## src/rtl/branch_hit_counter_if.sv

```systemverilog
// Sample, branch-report and dump bus of the branch hit counter.
interface branch_hit_counter_if #(
  parameter int unsigned N_COND = 2,
  parameter int unsigned CNT_W  = 8
);
  localparam int unsigned IDX_W = $clog2(N_COND + 1);

  logic              sample_valid;
  logic              sample_ready;
  logic [N_COND-1:0] cond;
  logic              br_valid;
  logic [IDX_W-1:0]  br_idx;
  logic              clear;
  logic              dump_start;
  logic              dump_valid;
  logic              dump_ready;
  logic [IDX_W-1:0]  dump_idx;
  logic [CNT_W-1:0]  dump_cnt;
  logic              dump_last;
  logic              all_hit;
  logic [N_COND:0]   sat;

  // Producer of samples and consumer of dump beats.
  modport master (
    output sample_valid, cond, clear, dump_start, dump_ready,
    input  sample_ready, br_valid, br_idx, dump_valid, dump_idx,
           dump_cnt, dump_last, all_hit, sat
  );

  // The counter block itself.
  modport slave (
    input  sample_valid, cond, clear, dump_start, dump_ready,
    output sample_ready, br_valid, br_idx, dump_valid, dump_idx,
           dump_cnt, dump_last, all_hit, sat
  );
endinterface

```

## src/rtl/branch_hit_counter.sv

```systemverilog
// Per-branch hit counters for an if/else-if chain with a streaming dump port.
module branch_hit_counter #(
  parameter int unsigned N_COND = 2,
  parameter int unsigned CNT_W  = 8
) (
  input  logic                clk,
  input  logic                rst,
  branch_hit_counter_if.slave bus
);
  localparam int unsigned IDX_W = $clog2(N_COND + 1);
  localparam int unsigned N_BR  = N_COND + 1;
  localparam logic [CNT_W-1:0] CNT_MAX  = '1;
  localparam logic [IDX_W-1:0] LAST_IDX = IDX_W'(N_COND);

  typedef enum logic {S_IDLE, S_DUMP} state_t;

  state_t            r_state;
  state_t            w_state_nxt;
  logic [CNT_W-1:0]  r_cnt [N_BR];
  logic [N_BR-1:0]   r_sat;
  logic              r_all_hit;
  logic              r_br_valid;
  logic [IDX_W-1:0]  r_br_idx;
  logic [IDX_W-1:0]  r_dump_idx;

  logic              w_ready;
  logic              w_accept;
  logic              w_dump_valid;
  logic              w_dump_last;
  logic              w_dump_hs;
  logic [IDX_W-1:0]  w_sel;
  logic [CNT_W-1:0]  w_dump_cnt;
  logic              w_all_nz;

  assign w_ready      = (r_state == S_IDLE);
  assign w_accept     = bus.sample_valid && w_ready;
  assign w_dump_valid = (r_state == S_DUMP);
  assign w_dump_last  = w_dump_valid && (r_dump_idx == LAST_IDX);
  assign w_dump_hs    = w_dump_valid && bus.dump_ready;

  // Priority select: lowest set condition wins, none set means else.
  always_comb begin
    w_sel = LAST_IDX;
    for (int i = int'(N_COND) - 1; i >= 0; i--) begin
      if (bus.cond[i]) w_sel = IDX_W'(i);
    end
  end

  // Every branch has been hit at least once.
  always_comb begin
    w_all_nz = 1'b1;
    for (int i = 0; i < int'(N_BR); i++) begin
      if (r_cnt[i] == '0) w_all_nz = 1'b0;
    end
  end

  // Live read of the counter addressed by the dump pointer.
  always_comb begin
    w_dump_cnt = '0;
    for (int i = 0; i < int'(N_BR); i++) begin
      if (r_dump_idx == IDX_W'(i)) w_dump_cnt = r_cnt[i];
    end
  end

  // State register.
  always_ff @(posedge clk) begin
    if (rst) r_state <= S_IDLE;
    else     r_state <= w_state_nxt;
  end

  // Next state: clear always returns to idle, last handshake ends the dump.
  always_comb begin
    w_state_nxt = r_state;
    if (bus.clear) begin
      w_state_nxt = S_IDLE;
    end else begin
      case (r_state)
        S_IDLE: if (bus.dump_start) w_state_nxt = S_DUMP;
        S_DUMP: if (w_dump_hs && w_dump_last) w_state_nxt = S_IDLE;
        default: w_state_nxt = S_IDLE;
      endcase
    end
  end

  // Counters, saturation flags and the lagging all-hit flag; clear beats a same-cycle sample.
  always_ff @(posedge clk) begin
    if (rst || bus.clear) begin
      for (int i = 0; i < int'(N_BR); i++) r_cnt[i] <= '0;
      r_sat     <= '0;
      r_all_hit <= 1'b0;
    end else begin
      r_all_hit <= w_all_nz;
      for (int i = 0; i < int'(N_BR); i++) begin
        if (w_accept && (w_sel == IDX_W'(i)) && (r_cnt[i] != CNT_MAX)) begin
          r_cnt[i] <= r_cnt[i] + CNT_W'(1);
          if (r_cnt[i] == CNT_MAX - CNT_W'(1)) r_sat[i] <= 1'b1;
        end
      end
    end
  end

  // Branch report: one pulse per accepted sample, index held until the next one.
  always_ff @(posedge clk) begin
    if (rst) begin
      r_br_valid <= 1'b0;
      r_br_idx   <= '0;
    end else begin
      r_br_valid <= w_accept;
      if (w_accept) r_br_idx <= w_sel;
    end
  end

  // Dump pointer: rests at 0 outside a dump, advances on each accepted beat.
  always_ff @(posedge clk) begin
    if (rst || bus.clear || !w_dump_valid) begin
      r_dump_idx <= '0;
    end else if (w_dump_hs) begin
      r_dump_idx <= w_dump_last ? '0 : r_dump_idx + IDX_W'(1);
    end
  end

  assign bus.sample_ready = w_ready;
  assign bus.br_valid     = r_br_valid;
  assign bus.br_idx       = r_br_idx;
  assign bus.dump_valid   = w_dump_valid;
  assign bus.dump_idx     = r_dump_idx;
  assign bus.dump_cnt     = w_dump_cnt;
  assign bus.dump_last    = w_dump_last;
  assign bus.all_hit      = r_all_hit;
  assign bus.sat          = r_sat;
endmodule

```

## src/flat_wrapper.sv

```systemverilog
// flat-port wrapper written by rule: the top's interface ports become plain ports
module branch_hit_counter_flat 
#(
  parameter int unsigned N_COND = 2,
  parameter int unsigned CNT_W  = 8
)
  (clk, rst, bus_sample_valid, bus_cond, bus_clear, bus_dump_start, bus_dump_ready, bus_sample_ready, bus_br_valid, bus_br_idx, bus_dump_valid, bus_dump_idx, bus_dump_cnt, bus_dump_last, bus_all_hit, bus_sat);
  branch_hit_counter_if #(.N_COND(N_COND), .CNT_W(CNT_W)) bus_i ();
  input  logic clk;
  input  logic rst;
  input wire logic [$bits(bus_i.sample_valid)-1:0] bus_sample_valid;
  input wire logic [$bits(bus_i.cond)-1:0] bus_cond;
  input wire logic [$bits(bus_i.clear)-1:0] bus_clear;
  input wire logic [$bits(bus_i.dump_start)-1:0] bus_dump_start;
  input wire logic [$bits(bus_i.dump_ready)-1:0] bus_dump_ready;
  output wire logic [$bits(bus_i.sample_ready)-1:0] bus_sample_ready;
  output wire logic [$bits(bus_i.br_valid)-1:0] bus_br_valid;
  output wire logic [$bits(bus_i.br_idx)-1:0] bus_br_idx;
  output wire logic [$bits(bus_i.dump_valid)-1:0] bus_dump_valid;
  output wire logic [$bits(bus_i.dump_idx)-1:0] bus_dump_idx;
  output wire logic [$bits(bus_i.dump_cnt)-1:0] bus_dump_cnt;
  output wire logic [$bits(bus_i.dump_last)-1:0] bus_dump_last;
  output wire logic [$bits(bus_i.all_hit)-1:0] bus_all_hit;
  output wire logic [$bits(bus_i.sat)-1:0] bus_sat;
  assign bus_i.sample_valid = bus_sample_valid;
  assign bus_i.cond = bus_cond;
  assign bus_i.clear = bus_clear;
  assign bus_i.dump_start = bus_dump_start;
  assign bus_i.dump_ready = bus_dump_ready;
  assign bus_sample_ready = bus_i.sample_ready;
  assign bus_br_valid = bus_i.br_valid;
  assign bus_br_idx = bus_i.br_idx;
  assign bus_dump_valid = bus_i.dump_valid;
  assign bus_dump_idx = bus_i.dump_idx;
  assign bus_dump_cnt = bus_i.dump_cnt;
  assign bus_dump_last = bus_i.dump_last;
  assign bus_all_hit = bus_i.all_hit;
  assign bus_sat = bus_i.sat;
  branch_hit_counter #(.N_COND(N_COND), .CNT_W(CNT_W)) u_core (.clk(clk), .rst(rst), .bus(bus_i));
endmodule
```

## config.mk

```make
export PLATFORM = ihp-sg13g2
export DESIGN_NAME = branch_hit_counter_flat
export DESIGN_NICKNAME = d
export VERILOG_FILES = /design/src/rtl/branch_hit_counter_if.sv /design/src/rtl/branch_hit_counter.sv /design/src/flat_wrapper.sv
export SDC_FILE = /design/constraint.sdc
export NUM_CORES = 1
export LEC_CHECK = 0
export ABC_AREA = 1
export BUFFER_PORTS_ARGS = -buffer_cell sg13g2_buf_2
export CORE_MARGIN = 25
export CORE_UTILIZATION = 40
export CTS_CLUSTER_DIAMETER = 150
export DETAILED_ROUTE_END_ITERATION = 12
export GPL_ROUTABILITY_DRIVEN = 0
export PLACE_DENSITY = 0.6
export SYNTH_ARGS = -nofsm -noshare
export SYNTH_HDL_FRONTEND = slang
export SYNTH_SLANG_ARGS = --single-unit
```

## constraint.sdc

```tcl
create_clock -name clk -period 1.5 [get_ports clk]
set_clock_uncertainty 0.2 [all_clocks]
set_input_delay 0.225 -clock clk [delete_from_list [all_inputs] [get_ports clk]]
set_output_delay 0.225 -clock clk [all_outputs]
set_load 0.01 [all_outputs]
```

## ihp-sg13g2_excerpts/config.mk

```make
# Excerpt of ihp-sg13g2/config.mk
# The design's config.mk overrides what is set with ?=.
export DONT_USE_CELLS += \
sg13g2_lgcp_1 \
sg13g2_sighold \
sg13g2_slgcp_1 \
sg13g2_dfrbp_2
export CORE_MARGIN ?= 17.5
export PLACE_DENSITY ?= 0.65
export MIN_ROUTING_LAYER    ?= Metal2
export MAX_ROUTING_LAYER    ?= Metal5
```

## ihp-sg13g2_excerpts/tech.lef

```lef
# Excerpt of ihp-sg13g2/lef/sg13g2_tech.lef
LAYER Metal2
  TYPE ROUTING ;
  DIRECTION VERTICAL ;
  PITCH 0.48 ;
  WIDTH 0.20 ;
END Metal2
LAYER Metal3
  TYPE ROUTING ;
  DIRECTION HORIZONTAL ;
  PITCH 0.42 ;
  WIDTH 0.20 ;
END Metal3
LAYER Metal4
  TYPE ROUTING ;
  DIRECTION VERTICAL ;
  PITCH 0.48 ;
  WIDTH 0.20 ;
END Metal4
LAYER Metal5
  TYPE ROUTING ;
  DIRECTION HORIZONTAL ;
  PITCH 0.42 ;
  WIDTH 0.20 ;
END Metal5
# Excerpt of ihp-sg13g2/lef/sg13g2_stdcell.lef
SITE CoreSite
  CLASS CORE ;
  SIZE 0.48 BY 3.78 ;
END CoreSite
```

## ihp-sg13g2_excerpts/setRC.tcl

```tcl
# Excerpt of ihp-sg13g2/setRC.tcl
# Resistance in kohm and capacitance in pF, per um of wire. Final timing uses extracted values instead.
set_layer_rc -layer Metal2 -resistance 2.53519E-03 -capacitance 1.69121E-04
set_layer_rc -layer Metal3 -resistance 1.54329E-03 -capacitance 1.82832E-04
set_layer_rc -layer Metal4 -resistance 6.31424E-04 -capacitance 1.66454E-04
set_layer_rc -layer Metal5 -resistance 6.84051E-04 -capacitance 8.57431E-05
set_wire_rc -signal -resistance 2.07259E-03 -capacitance 1.73072E-04
set_wire_rc -clock -resistance 2.48603E-03 -capacitance 1.44812E-04
```

## ihp-sg13g2_excerpts/cells.lib

```liberty
/* Excerpt of the cell library that the flow read, with its values unchanged. Cells: for some kinds
   of gate, the type with the most total area after synthesis. It also covers part of the worst
   setup path after synthesis. Some of that path's arcs have their delay table, with only the index
   points near the path's slews and loads. The other tables are samples, cut to their first index
   points. Other cells, attributes and tables are omitted. */
/* ihp-sg13g2/lib/sg13g2_stdcell_typ_1p20V_25C.lib */
library (sg13g2_stdcell_typ_1p20V_25C) {
  delay_model : table_lookup;
  capacitive_load_unit (1,pf);
  leakage_power_unit : "1pW";
  time_unit : "1ns";
  voltage_unit : "1V";
  input_threshold_pct_fall : 50;
  input_threshold_pct_rise : 50;
  nom_temperature : 25;
  nom_voltage : 1.2;
  output_threshold_pct_fall : 50;
  output_threshold_pct_rise : 50;
  slew_lower_threshold_pct_fall : 20;
  slew_lower_threshold_pct_rise : 20;
  slew_upper_threshold_pct_fall : 80;
  slew_upper_threshold_pct_rise : 80;
  operating_conditions (sg13g2_stdcell_typ_1p20V_25C) {
    process : 1;
    temperature : 25;
    voltage : 1.2;
  }
  lu_table_template (TIMING_DELAY_7x7ds1) {
    variable_1 : input_net_transition;
    variable_2 : total_output_net_capacitance;
  }
  power_lut_template (passive_POWER_7x1ds1) {
    variable_1 : input_transition_time;
  }
  cell (sg13g2_a21oi_1) {
    area : 9.072;
    cell_leakage_power : 114.477;
    pin (Y) {
      direction : "output";
      function : "!((A1*A2)+B1)";
    }
    pin (A1) {
      direction : "input";
      capacitance : 0.00301392;
    }
    pin (A2) {
      direction : "input";
      capacitance : 0.00304949;
    }
    pin (B1) {
      direction : "input";
      capacitance : 0.00287829;
    }
  }
  cell (sg13g2_dfrbpq_1) {
    area : 48.9888;
    cell_leakage_power : 510.516;
    pin (Q) {
      direction : "output";
      function : "IQ";
      timing () {
        related_pin : "CLK";
        timing_sense : non_unate;
        timing_type : rising_edge;
        cell_fall (TIMING_DELAY_7x7ds1) {
          index_1 ("0.0186, 0.0966, 0.174");
          index_2 ("0.001, 0.0234, 0.039");
          values ( \
            "0.154285, 0.209118, 0.243731", \
            "0.191894, 0.246853, 0.281603", \
            "0.217177, 0.272107, 0.306819" \
          );
        }
      }
    }
    pin (CLK) {
      direction : "input";
      capacitance : 0.00276968;
      internal_power () {
        rise_power (passive_POWER_7x1ds1) {
          index_1 ("0.0186, 0.0966, 0.174");
          values ( \
            "0.0110468, 0.0106605, 0.0106869" \
          );
        }
      }
    }
    pin (D) {
      direction : "input";
      capacitance : 0.00141962;
    }
    pin (RESET_B) {
      direction : "input";
      capacitance : 0.00508666;
    }
    ff (IQ,IQN) {
      clear : "RESET_B'";
      clocked_on : "CLK";
      next_state : "D";
    }
  }
  cell (sg13g2_inv_1) {
    area : 5.4432;
    cell_leakage_power : 63.0032;
    pin (Y) {
      direction : "output";
      function : "!(A)";
    }
    pin (A) {
      direction : "input";
      capacitance : 0.00286745;
    }
  }
  cell (sg13g2_inv_2) {
    area : 7.2576;
    pin (Y) {
      direction : "output";
      function : "!(A)";
      timing () {
        related_pin : "A";
        timing_sense : negative_unate;
        timing_type : combinational;
        cell_fall (TIMING_DELAY_7x7ds1) {
          index_1 ("0.0186, 0.0966");
          index_2 ("0.001, 0.0468, 0.078");
          values ( \
            "0.0173028, 0.0716669, 0.106156", \
            "0.0342181, 0.117249, 0.15504" \
          );
        }
      }
    }
    pin (A) {
      direction : "input";
      capacitance : 0.00567488;
    }
  }
  cell (sg13g2_inv_8) {
    area : 18.144;
    pin (Y) {
      direction : "output";
      function : "!(A)";
      timing () {
        related_pin : "A";
        timing_sense : negative_unate;
        timing_type : combinational;
        cell_rise (TIMING_DELAY_7x7ds1) {
          index_1 ("0.0186, 0.0966, 0.174");
          index_2 ("0.001, 0.1872");
          values ( \
            "0.0163317, 0.0846279", \
            "0.0300496, 0.127015", \
            "0.0366033, 0.160663" \
          );
        }
      }
    }
    pin (A) {
      direction : "input";
      capacitance : 0.0224507;
    }
  }
  cell (sg13g2_nand2_1) {
    area : 7.2576;
    cell_leakage_power : 81.2456;
    pin (Y) {
      direction : "output";
      function : "!(A*B)";
    }
    pin (A) {
      direction : "input";
      capacitance : 0.00288593;
    }
    pin (B) {
      direction : "input";
      capacitance : 0.00297812;
    }
  }
  cell (sg13g2_nand2_2) {
    area : 10.8864;
    pin (Y) {
      direction : "output";
      function : "!(A*B)";
      timing () {
        related_pin : "A";
        timing_sense : negative_unate;
        timing_type : combinational;
        cell_fall (TIMING_DELAY_7x7ds1) {
          index_1 ("0.0186, 0.0966, 0.174");
          index_2 ("0.001, 0.0468, 0.078");
          values ( \
            "0.027759, 0.128487, 0.194985", \
            "0.0486642, 0.169885, 0.237191", \
            "0.0604594, 0.205843, 0.277278" \
          );
        }
      }
      timing () {
        related_pin : "B";
        timing_sense : negative_unate;
        timing_type : combinational;
        cell_fall (TIMING_DELAY_7x7ds1) {
          index_1 ("0.0966, 0.174");
          index_2 ("0.001, 0.0468");
          values ( \
            "0.0573555, 0.170153", \
            "0.0707263, 0.201703" \
          );
        }
      }
    }
    pin (A) {
      direction : "input";
      capacitance : 0.00559162;
    }
    pin (B) {
      direction : "input";
      capacitance : 0.00571313;
    }
  }
  cell (sg13g2_nor2_1) {
    area : 7.2576;
    cell_leakage_power : 82.9235;
    pin (Y) {
      direction : "output";
      function : "!(A+B)";
    }
    pin (A) {
      direction : "input";
      capacitance : 0.00304068;
    }
    pin (B) {
      direction : "input";
      capacitance : 0.00291906;
    }
  }
  cell (sg13g2_nor3_2) {
    area : 16.3296;
    pin (Y) {
      direction : "output";
      function : "!(A+B+C)";
      timing () {
        related_pin : "C";
        timing_sense : negative_unate;
        timing_type : combinational;
        cell_rise (TIMING_DELAY_7x7ds1) {
          index_1 ("0.0186, 0.0966, 0.174");
          index_2 ("0.001, 0.0468, 0.078");
          values ( \
            "0.0462979, 0.253526, 0.390759", \
            "0.0695274, 0.282839, 0.420789", \
            "0.0837911, 0.313448, 0.451341" \
          );
        }
      }
    }
    pin (A) {
      direction : "input";
      capacitance : 0.00575969;
    }
    pin (B) {
      direction : "input";
      capacitance : 0.0057518;
    }
    pin (C) {
      direction : "input";
      capacitance : 0.00557185;
    }
  }
}
```

Word level (Yosys, flattened, before mapping):

Memory sizes are Yosys's and may differ from the RTL's.
Cells that the tools add are included.
Widths: inputs -> output; s select.

* flip-flop bits (word level): 10
* latch bits: 0
* RAM bits: 24
* bits in read-only memories: 0
* input port bits: 8
* output and inout port bits: 20
* word-level logic and storage cells: 74
* memories kept: 1

Memory list
* u_core.r_cnt: words 3, bits a word 8, rd ports 3, clocked after Yosys merged registers in 0, write ports 3, line branch_hit_counter.sv:19 `logic [CNT_W-1:0] r_cnt [N_BR];`

* add/subtract/negate cells: 4
* $mul: 0
* divide/modulo/power cells: 0
* $lt $le $gt $ge: 0
* equality and inequality tests: 10
* shift-type cells: 0
* mux-type cells: 24
* bitwise gates (word level): 4
* reduce and logical (&&, ||, !) cells: 23

Operators by type and width (count)
* $mux 8: 6
* $add 8x1->8 const B: 3
* $eq 8x8->1 const B: 3
* $logic_not 8->1: 3
* $ne 8x8->1 const B: 3
* $mux 1: 14
* $logic_and 1x1->1: 10
* $mux 2: 3
* $reduce_and 2->1: 3
* $eq 2x1->1 const B: 2
* $eq 2x2->1 const B: 2
* $logic_not 2->1: 2
* $or 1x1->1: 3
* $reduce_or 3->1: 1
* $add 2x1->2 const B: 1
* $logic_or 1x1->1: 2
* $pmux 1 s2: 1
* $reduce_or 2->1: 1
* $logic_not 1->1: 1
* $not 1->1: 1

Logic depth before layout (Yosys ltp):

* depth in word-level cells: 9
* mapped depth: 10
* depth with buffers taken out: 10

Worst setup path after synthesis:

OpenSTA, ideal clock, no wires.

* path kind: flip-flop to flip-flop
* start: reg u_core.r_state, in the netlist u_core.bus.dump_valid
* end: mem u_core.r_cnt[2][4], in the netlist u_core.r_cnt[0][20]
* arrival: 858 ps
* setup slack: 321 ps
* stages on the path, launching flop included: 10
* path buffers: 0
* clock period less this slack: 1179 ps
* cells stage by stage: dfrbpq_1 inv_8 nand2_2 nor3_2 nand2_2 nand2_2 inv_2 nor3_1 nor2_1 nor2_1

RTL lines
* start: declaration: line branch_hit_counter.sv:17 `state_t r_state;`
* start signal: assignment: line branch_hit_counter.sv:68 `else r_state <= w_state_nxt;`
* end: declaration: line branch_hit_counter.sv:19

Cells and area after synthesis, for the excerpt's cell types:

Instances and area
* dfrbpq_1: count 34, area 1665.6 um^2
* nand2_1: count 58, area 420.9 um^2
* a21oi_1: count 24, area 217.7 um^2
* inv_1: count 38, area 206.8 um^2
* nor2_1: count 26, area 188.7 um^2
* nand2_2: count 10, area 108.9 um^2
* nor3_2: count 3, area 49.0 um^2
* inv_8: count 1, area 18.1 um^2
* inv_2: count 2, area 14.5 um^2
* other types (12): count 58, area 557.0 um^2
* all cells: count 254, area 3447.4 um^2

Cell delays on the worst setup path before layout:

OpenSTA, ideal clock, no wires.

* path kind: flip-flop to flip-flop
* clock arrival at the launching flip-flop: 0.0000 ns

Arc by arc
* dfrbpq_1: pins CLK to Q, transitions rise to fall, input transition 0.0000 ns, fanout 4, load capacitance 0.0382 pF, arc delay 0.2329 ns
* inv_8: pins A to Y, transitions fall to rise, input transition 0.1226 ns, fanout 5, load capacitance 0.0246 pF, arc delay 0.0457 ns
* nand2_2: pins A to Y, transitions rise to fall, input transition 0.0372 ns, fanout 5, load capacitance 0.0168 pF, arc delay 0.0692 ns
* nor3_2: pins C to Y, transitions fall to rise, input transition 0.0638 ns, fanout 2, load capacitance 0.0089 pF, arc delay 0.0960 ns
* nand2_2: pins B to Y, transitions rise to fall, input transition 0.0975 ns, fanout 3, load capacitance 0.0112 pF, arc delay 0.0827 ns
* nand2_2: pins A to Y, transitions fall to rise, input transition 0.0527 ns, fanout 6, load capacitance 0.0210 pF, arc delay 0.0622 ns
* inv_2: pins A to Y, transitions rise to fall, input transition 0.0630 ns, fanout 3, load capacitance 0.0085 pF, arc delay 0.0385 ns
* nor3_1: pins C to Y, transitions fall to rise, input transition 0.0268 ns, fanout 2, load capacitance 0.0087 pF, arc delay 0.1272 ns
* nor2_1: pins B to Y, transitions rise to fall, input transition 0.1546 ns, fanout 1, load capacitance 0.0028 pF, arc delay 0.0594 ns
* nor2_1: pins B to Y, transitions fall to rise, input transition 0.0410 ns, fanout 1, load capacitance 0.0014 pF, arc delay 0.0445 ns

* arrival: 0.8582 ns
* required time: 1.1793 ns
* setup slack: 0.3212 ns

==> impl_summary.md <==
Run status
The run finished with clean final reports.

GRT
The first-pass GRT wire length is 10500 um. The sum of overflow across all layers after global routing is 0. The initial antenna violation count is 0. The number of global-route vias before repair was 1746. The all-layer global routing usage is 0.04774. The pin count of the biggest net entering global routing is 9.

STA
The final-report hold violation count was 0. Setup slack closes at 0.06212 ns. The max-slew violation count was 0. The worst-margin pin slew is 0.1940 ns. Setup violations remaining at the end of the flow were counted as 0. The final critical-path required period is approximately 1.4 ns.

The share of the clock period used by the worst path is 0.9586. The maximum clock frequency is 0.6955 GHz. The number of max-fanout violations in the final report is 0. The worst pin sits at a relative slew slack of 0.9226.

Synthesis
Counting flops and latches in the post-synthesis netlist gives 34. Synthesis produced a netlist whose cell count is 254. The proportion of netlist area held by the largest area contributor is 0.4832. After synthesis the cells add up to 3447 sq um. Measured against the total synthesized area, the mux share comes to 0. The share of the Yosys chip area taken by registers is 0.4832. The total of warnings raised by yosys is 1. The area share of xor/xnor cells in the synthesized design is 0. Of the total synthesized cell area, the portion taken by AND, OR, NAND and NOR gates is 0.3437. Counting distinct cell types in the post-synthesis netlist gives 21. The compound-cell area share of the yosys netlist is 0.09211. The cell taking the most area after synthesis is sg13g2_dfrbpq_1.

After synthesis, the largest family of logic cells by area is simple AND/OR/NAND/NOR gates. By area the synthesized netlist is led by sg13g2_dfrbpq_1 48%, sg13g2_nand2_1 12%, sg13g2_a21oi_1 6.3%. Averaged over all synthesized cells, the footprint is 13.57 sq um.

Worst setup path
The largest stage delay on the critical path is 0.34 ns. Of all nets on the critical path, the largest fanout is 6. The cell at the slowest stage of the critical path is sg13g2_dlygate4sd3_1. STA classifies the critical path endpoint as a flop. The worst setup path is launched from an input port.

The critical path contains buffers and inverters numbering 3 combined. At the worst endpoint, the required time is roughly 1.4 ns. Data arrives at the worst endpoint at ~1.3 ns. In this design, the largest share of critical-path delay is due to simple AND/OR/NAND/NOR gates.

The worst setup path category is input port to flop. The critical path goes through dlygate4sd3_1 > buf_2 > nand2_2 > nor3_2 > nand2_2 > nand2_2 > inv_2 > nor2_1 > nor2_1 > nor3_2. Counting stages on the worst path, the most repeated cell is sg13g2_nand2_2.

Placed design
The pre-CTS setup slack is 0.1250 ns. The cell total after placement is about 320. The number of buffers inserted by port buffering is 27. The final HPWL from detailed placement is 5387 um. The placed instance area is 3975 sq um.

Clocking
The clock slew at the register clock pins of the worst setup and hold paths is 0.04 ns. The H-tree was split into 3 levels. Counting along the longest clock path gives a buffer depth of 2. The later pin in the worst-skew pair is clocked with a latency of between 0.2 and 0.25 ns.

The total clock buffers created by CTS is 9. The CTS tree is done. The TritonCTS sink count is 34. In this run the clock root is driven by a sg13g2_buf_4.

Routing
The iteration-0 DRC count of the detailed router is 93. The number of vias per cell after detailed routing is 5.132. Once detail routing completed, the nets flagged for antenna violations numbered 0. The top layer reached by signal wires is Metal4. The final routed wire length divided by cell count is between 20 and 25 um. The Metal4 wirelength from detailed routing is 47 um. The first TritonRoute pass finished after 4 iterations.

The Metal3 routed wirelength is between 3000 and 4000 um. Summed over all layers, the routed wires come to 6852 um. The detailed router put a total of between 3000 and 4000 um of wire on Metal2. The vias after detailed routing is 1750. After detailed routing, the number of remaining DRC violations is 0.

Pwr
In this run the static leakage power is 0.2664 uW. VDD sags by at most 6813 uV. The total power density per cell area is 430.2 nW/um^2.

Die
The vertical die dimension is 142.8 um. The core region is 8361 sq um. The width of the die is 142.8 um.

For this design the top-level I/O count stands at 28. The full die area is about 20000 sq um. The count of inserted tapcells is 0. The number of rows created at floorplan is 24. The initial cell density of the core is 0.4123.

Layout
Summing all non-filler instances in the final layout gives an area of 4228 sq um. After the last flow step, the layout net total stands at 345. The library cells used most frequently in the layout, excluding fill and tap cells, are 58 x sg13g2_nand2_1, 44 x sg13g2_inv_1, 34 x sg13g2_dfrbpq_1, 34 x sg13g2_tiehi, 32 x sg13g2_buf_2. Leaving out fill and tap cells, the most frequent cell in the layout is sg13g2_nand2_1.

The final instance count without filler cells is 341. The signed area change from the synthesized netlist to the final layout is 22.63%. The number of antenna diodes in the final layout is 0. The final cell utilization of the core is 0.5056. The share of final-layout standard cells stronger than drive strength 1 is 0.1789. The area taken by multi-input logic gates is 1513 sq um. The sequential cells in the finished layout cover a total of 1666 sq um. Fill cells in the final layout number 532.

Hold path
The type of the tightest min-delay check is input port to flop.

Run
Across the run, the number of max-cap violations was 0.
cells by family (layout without fill, tap and decap cells):
logic type      Yosys count  count (layout)
compound gates           34              34
other cells               1              34
buf+inv                  44              98
simple gates            141             141
flops                    34              34
report_power, final:
group	total (uW)	internal [uW]	switching [uW]
logic	104	37.3	66.8
clock network	460	232	229
registers	1250	1250	7.63
total	1820	1520	303
Yosys cell counts:
master           number
sg13g2_nand2_1       58
sg13g2_a221oi_1       1
sg13g2_nor2_2         2
sg13g2_inv_8          1
sg13g2_inv_1         38
sg13g2_nor2_1        26
sg13g2_dfrbpq_1      34
sg13g2_nor3_1        10
sg13g2_nor4_1         4
sg13g2_nand4_1        4
sg13g2_nor2b_1        3
sg13g2_a21o_1         1
sg13g2_nand2_2       10
sg13g2_tiehi          1
sg13g2_buf_4          1
sg13g2_a21oi_1       24
sg13g2_nor3_2         3
sg13g2_inv_2          2
sg13g2_nand3_1       21
sg13g2_buf_2          2
sg13g2_o21ai_1        8
worst reg2reg max path, stage delays in order (launching register included):
cell and delay [ns]:
sg13g2_dfrbpq_1 0.24, sg13g2_nand3_1 0.19, sg13g2_nor2_2 0.15, sg13g2_nand2_2 0.07
sg13g2_nand2_2 0.05, sg13g2_nand2_2 0.11, sg13g2_inv_2 0.07, sg13g2_nor2_1 0.05
sg13g2_nor3_1 0.11
layout make-up:
| type | instances | share of cell area |
|---|---|---|
| timing repair buffer | 42 | 0.09442 |
| clock buffer | 9 | 0.03090 |
| multi-input combinational | 175 | 0.3579 |
| clock inverter | 6 | 0.007725 |
| inverter | 41 | 0.05665 |
| sequential | 34 | 0.3940 |
| tie | 34 | 0.05837 |
sequential cells by signal (all words and copies together) (netlist names):
name	cells
u_core.bus.br_idx	2
u_core.bus.dump_valid	1
u_core.bus.all_hit	1
u_core.r_cnt	24
u_core.bus.dump_idx	2
u_core.bus.br_valid	1
u_core.bus.sat	3
metal layers:
metal	global-route usage	vias up
Metal5	0	-
Metal3	0.07570	4
Metal4	0	0
Metal1	-	982
Metal2	0.1202	764
metrics by stage:
| step | setup TNS [ns] | total power, uW | hold WS (ns) |
|---|---|---|---|
| after floorplan | 0 | 1328 | 0.07772 |
| after global placement | 0 | 1363 | 0.07797 |
| after detailed placement | 0 | 1365 | 0.08528 |
| after CTS | 0 | 1829 | 0.004810 |
| after global routing | -0.007399 | 1889 | 0.02876 |
| final | 0 | 1819 | 0.02434 |
path summary, 6_finish.rpt:
kind | from | slack [ns] | cells after the start | to
hold reg to reg | u_core.bus.sat[2]$_SDFFE_PP0P_ | 0.09 | 2 | u_core.bus.sat[2]$_SDFFE_PP0P_
hold / removal | bus_cond[0] | 0.02 | 4 | u_core.bus.br_idx[1]$_SDFFE_PP0P_
setup / recovery | bus_sample_valid | 0.06 | 10 | u_core.r_cnt[0][19]$_SDFFCE_PN0P_
setup reg to reg | u_core.r_cnt[0][17]$_SDFFCE_PN0P_ | 0.13 | 8 | u_core.r_cnt[0][18]$_SDFFCE_PN0P_
what timing repair did:
item                       in CTS  in global routing
hold buffers                    3                  1
setup buffers                   0                  1
setup endpoints to repair       0                 13
hold endpoints to repair        4                  1
resized for setup               0                  5
(Power assumes the default switching activity.)
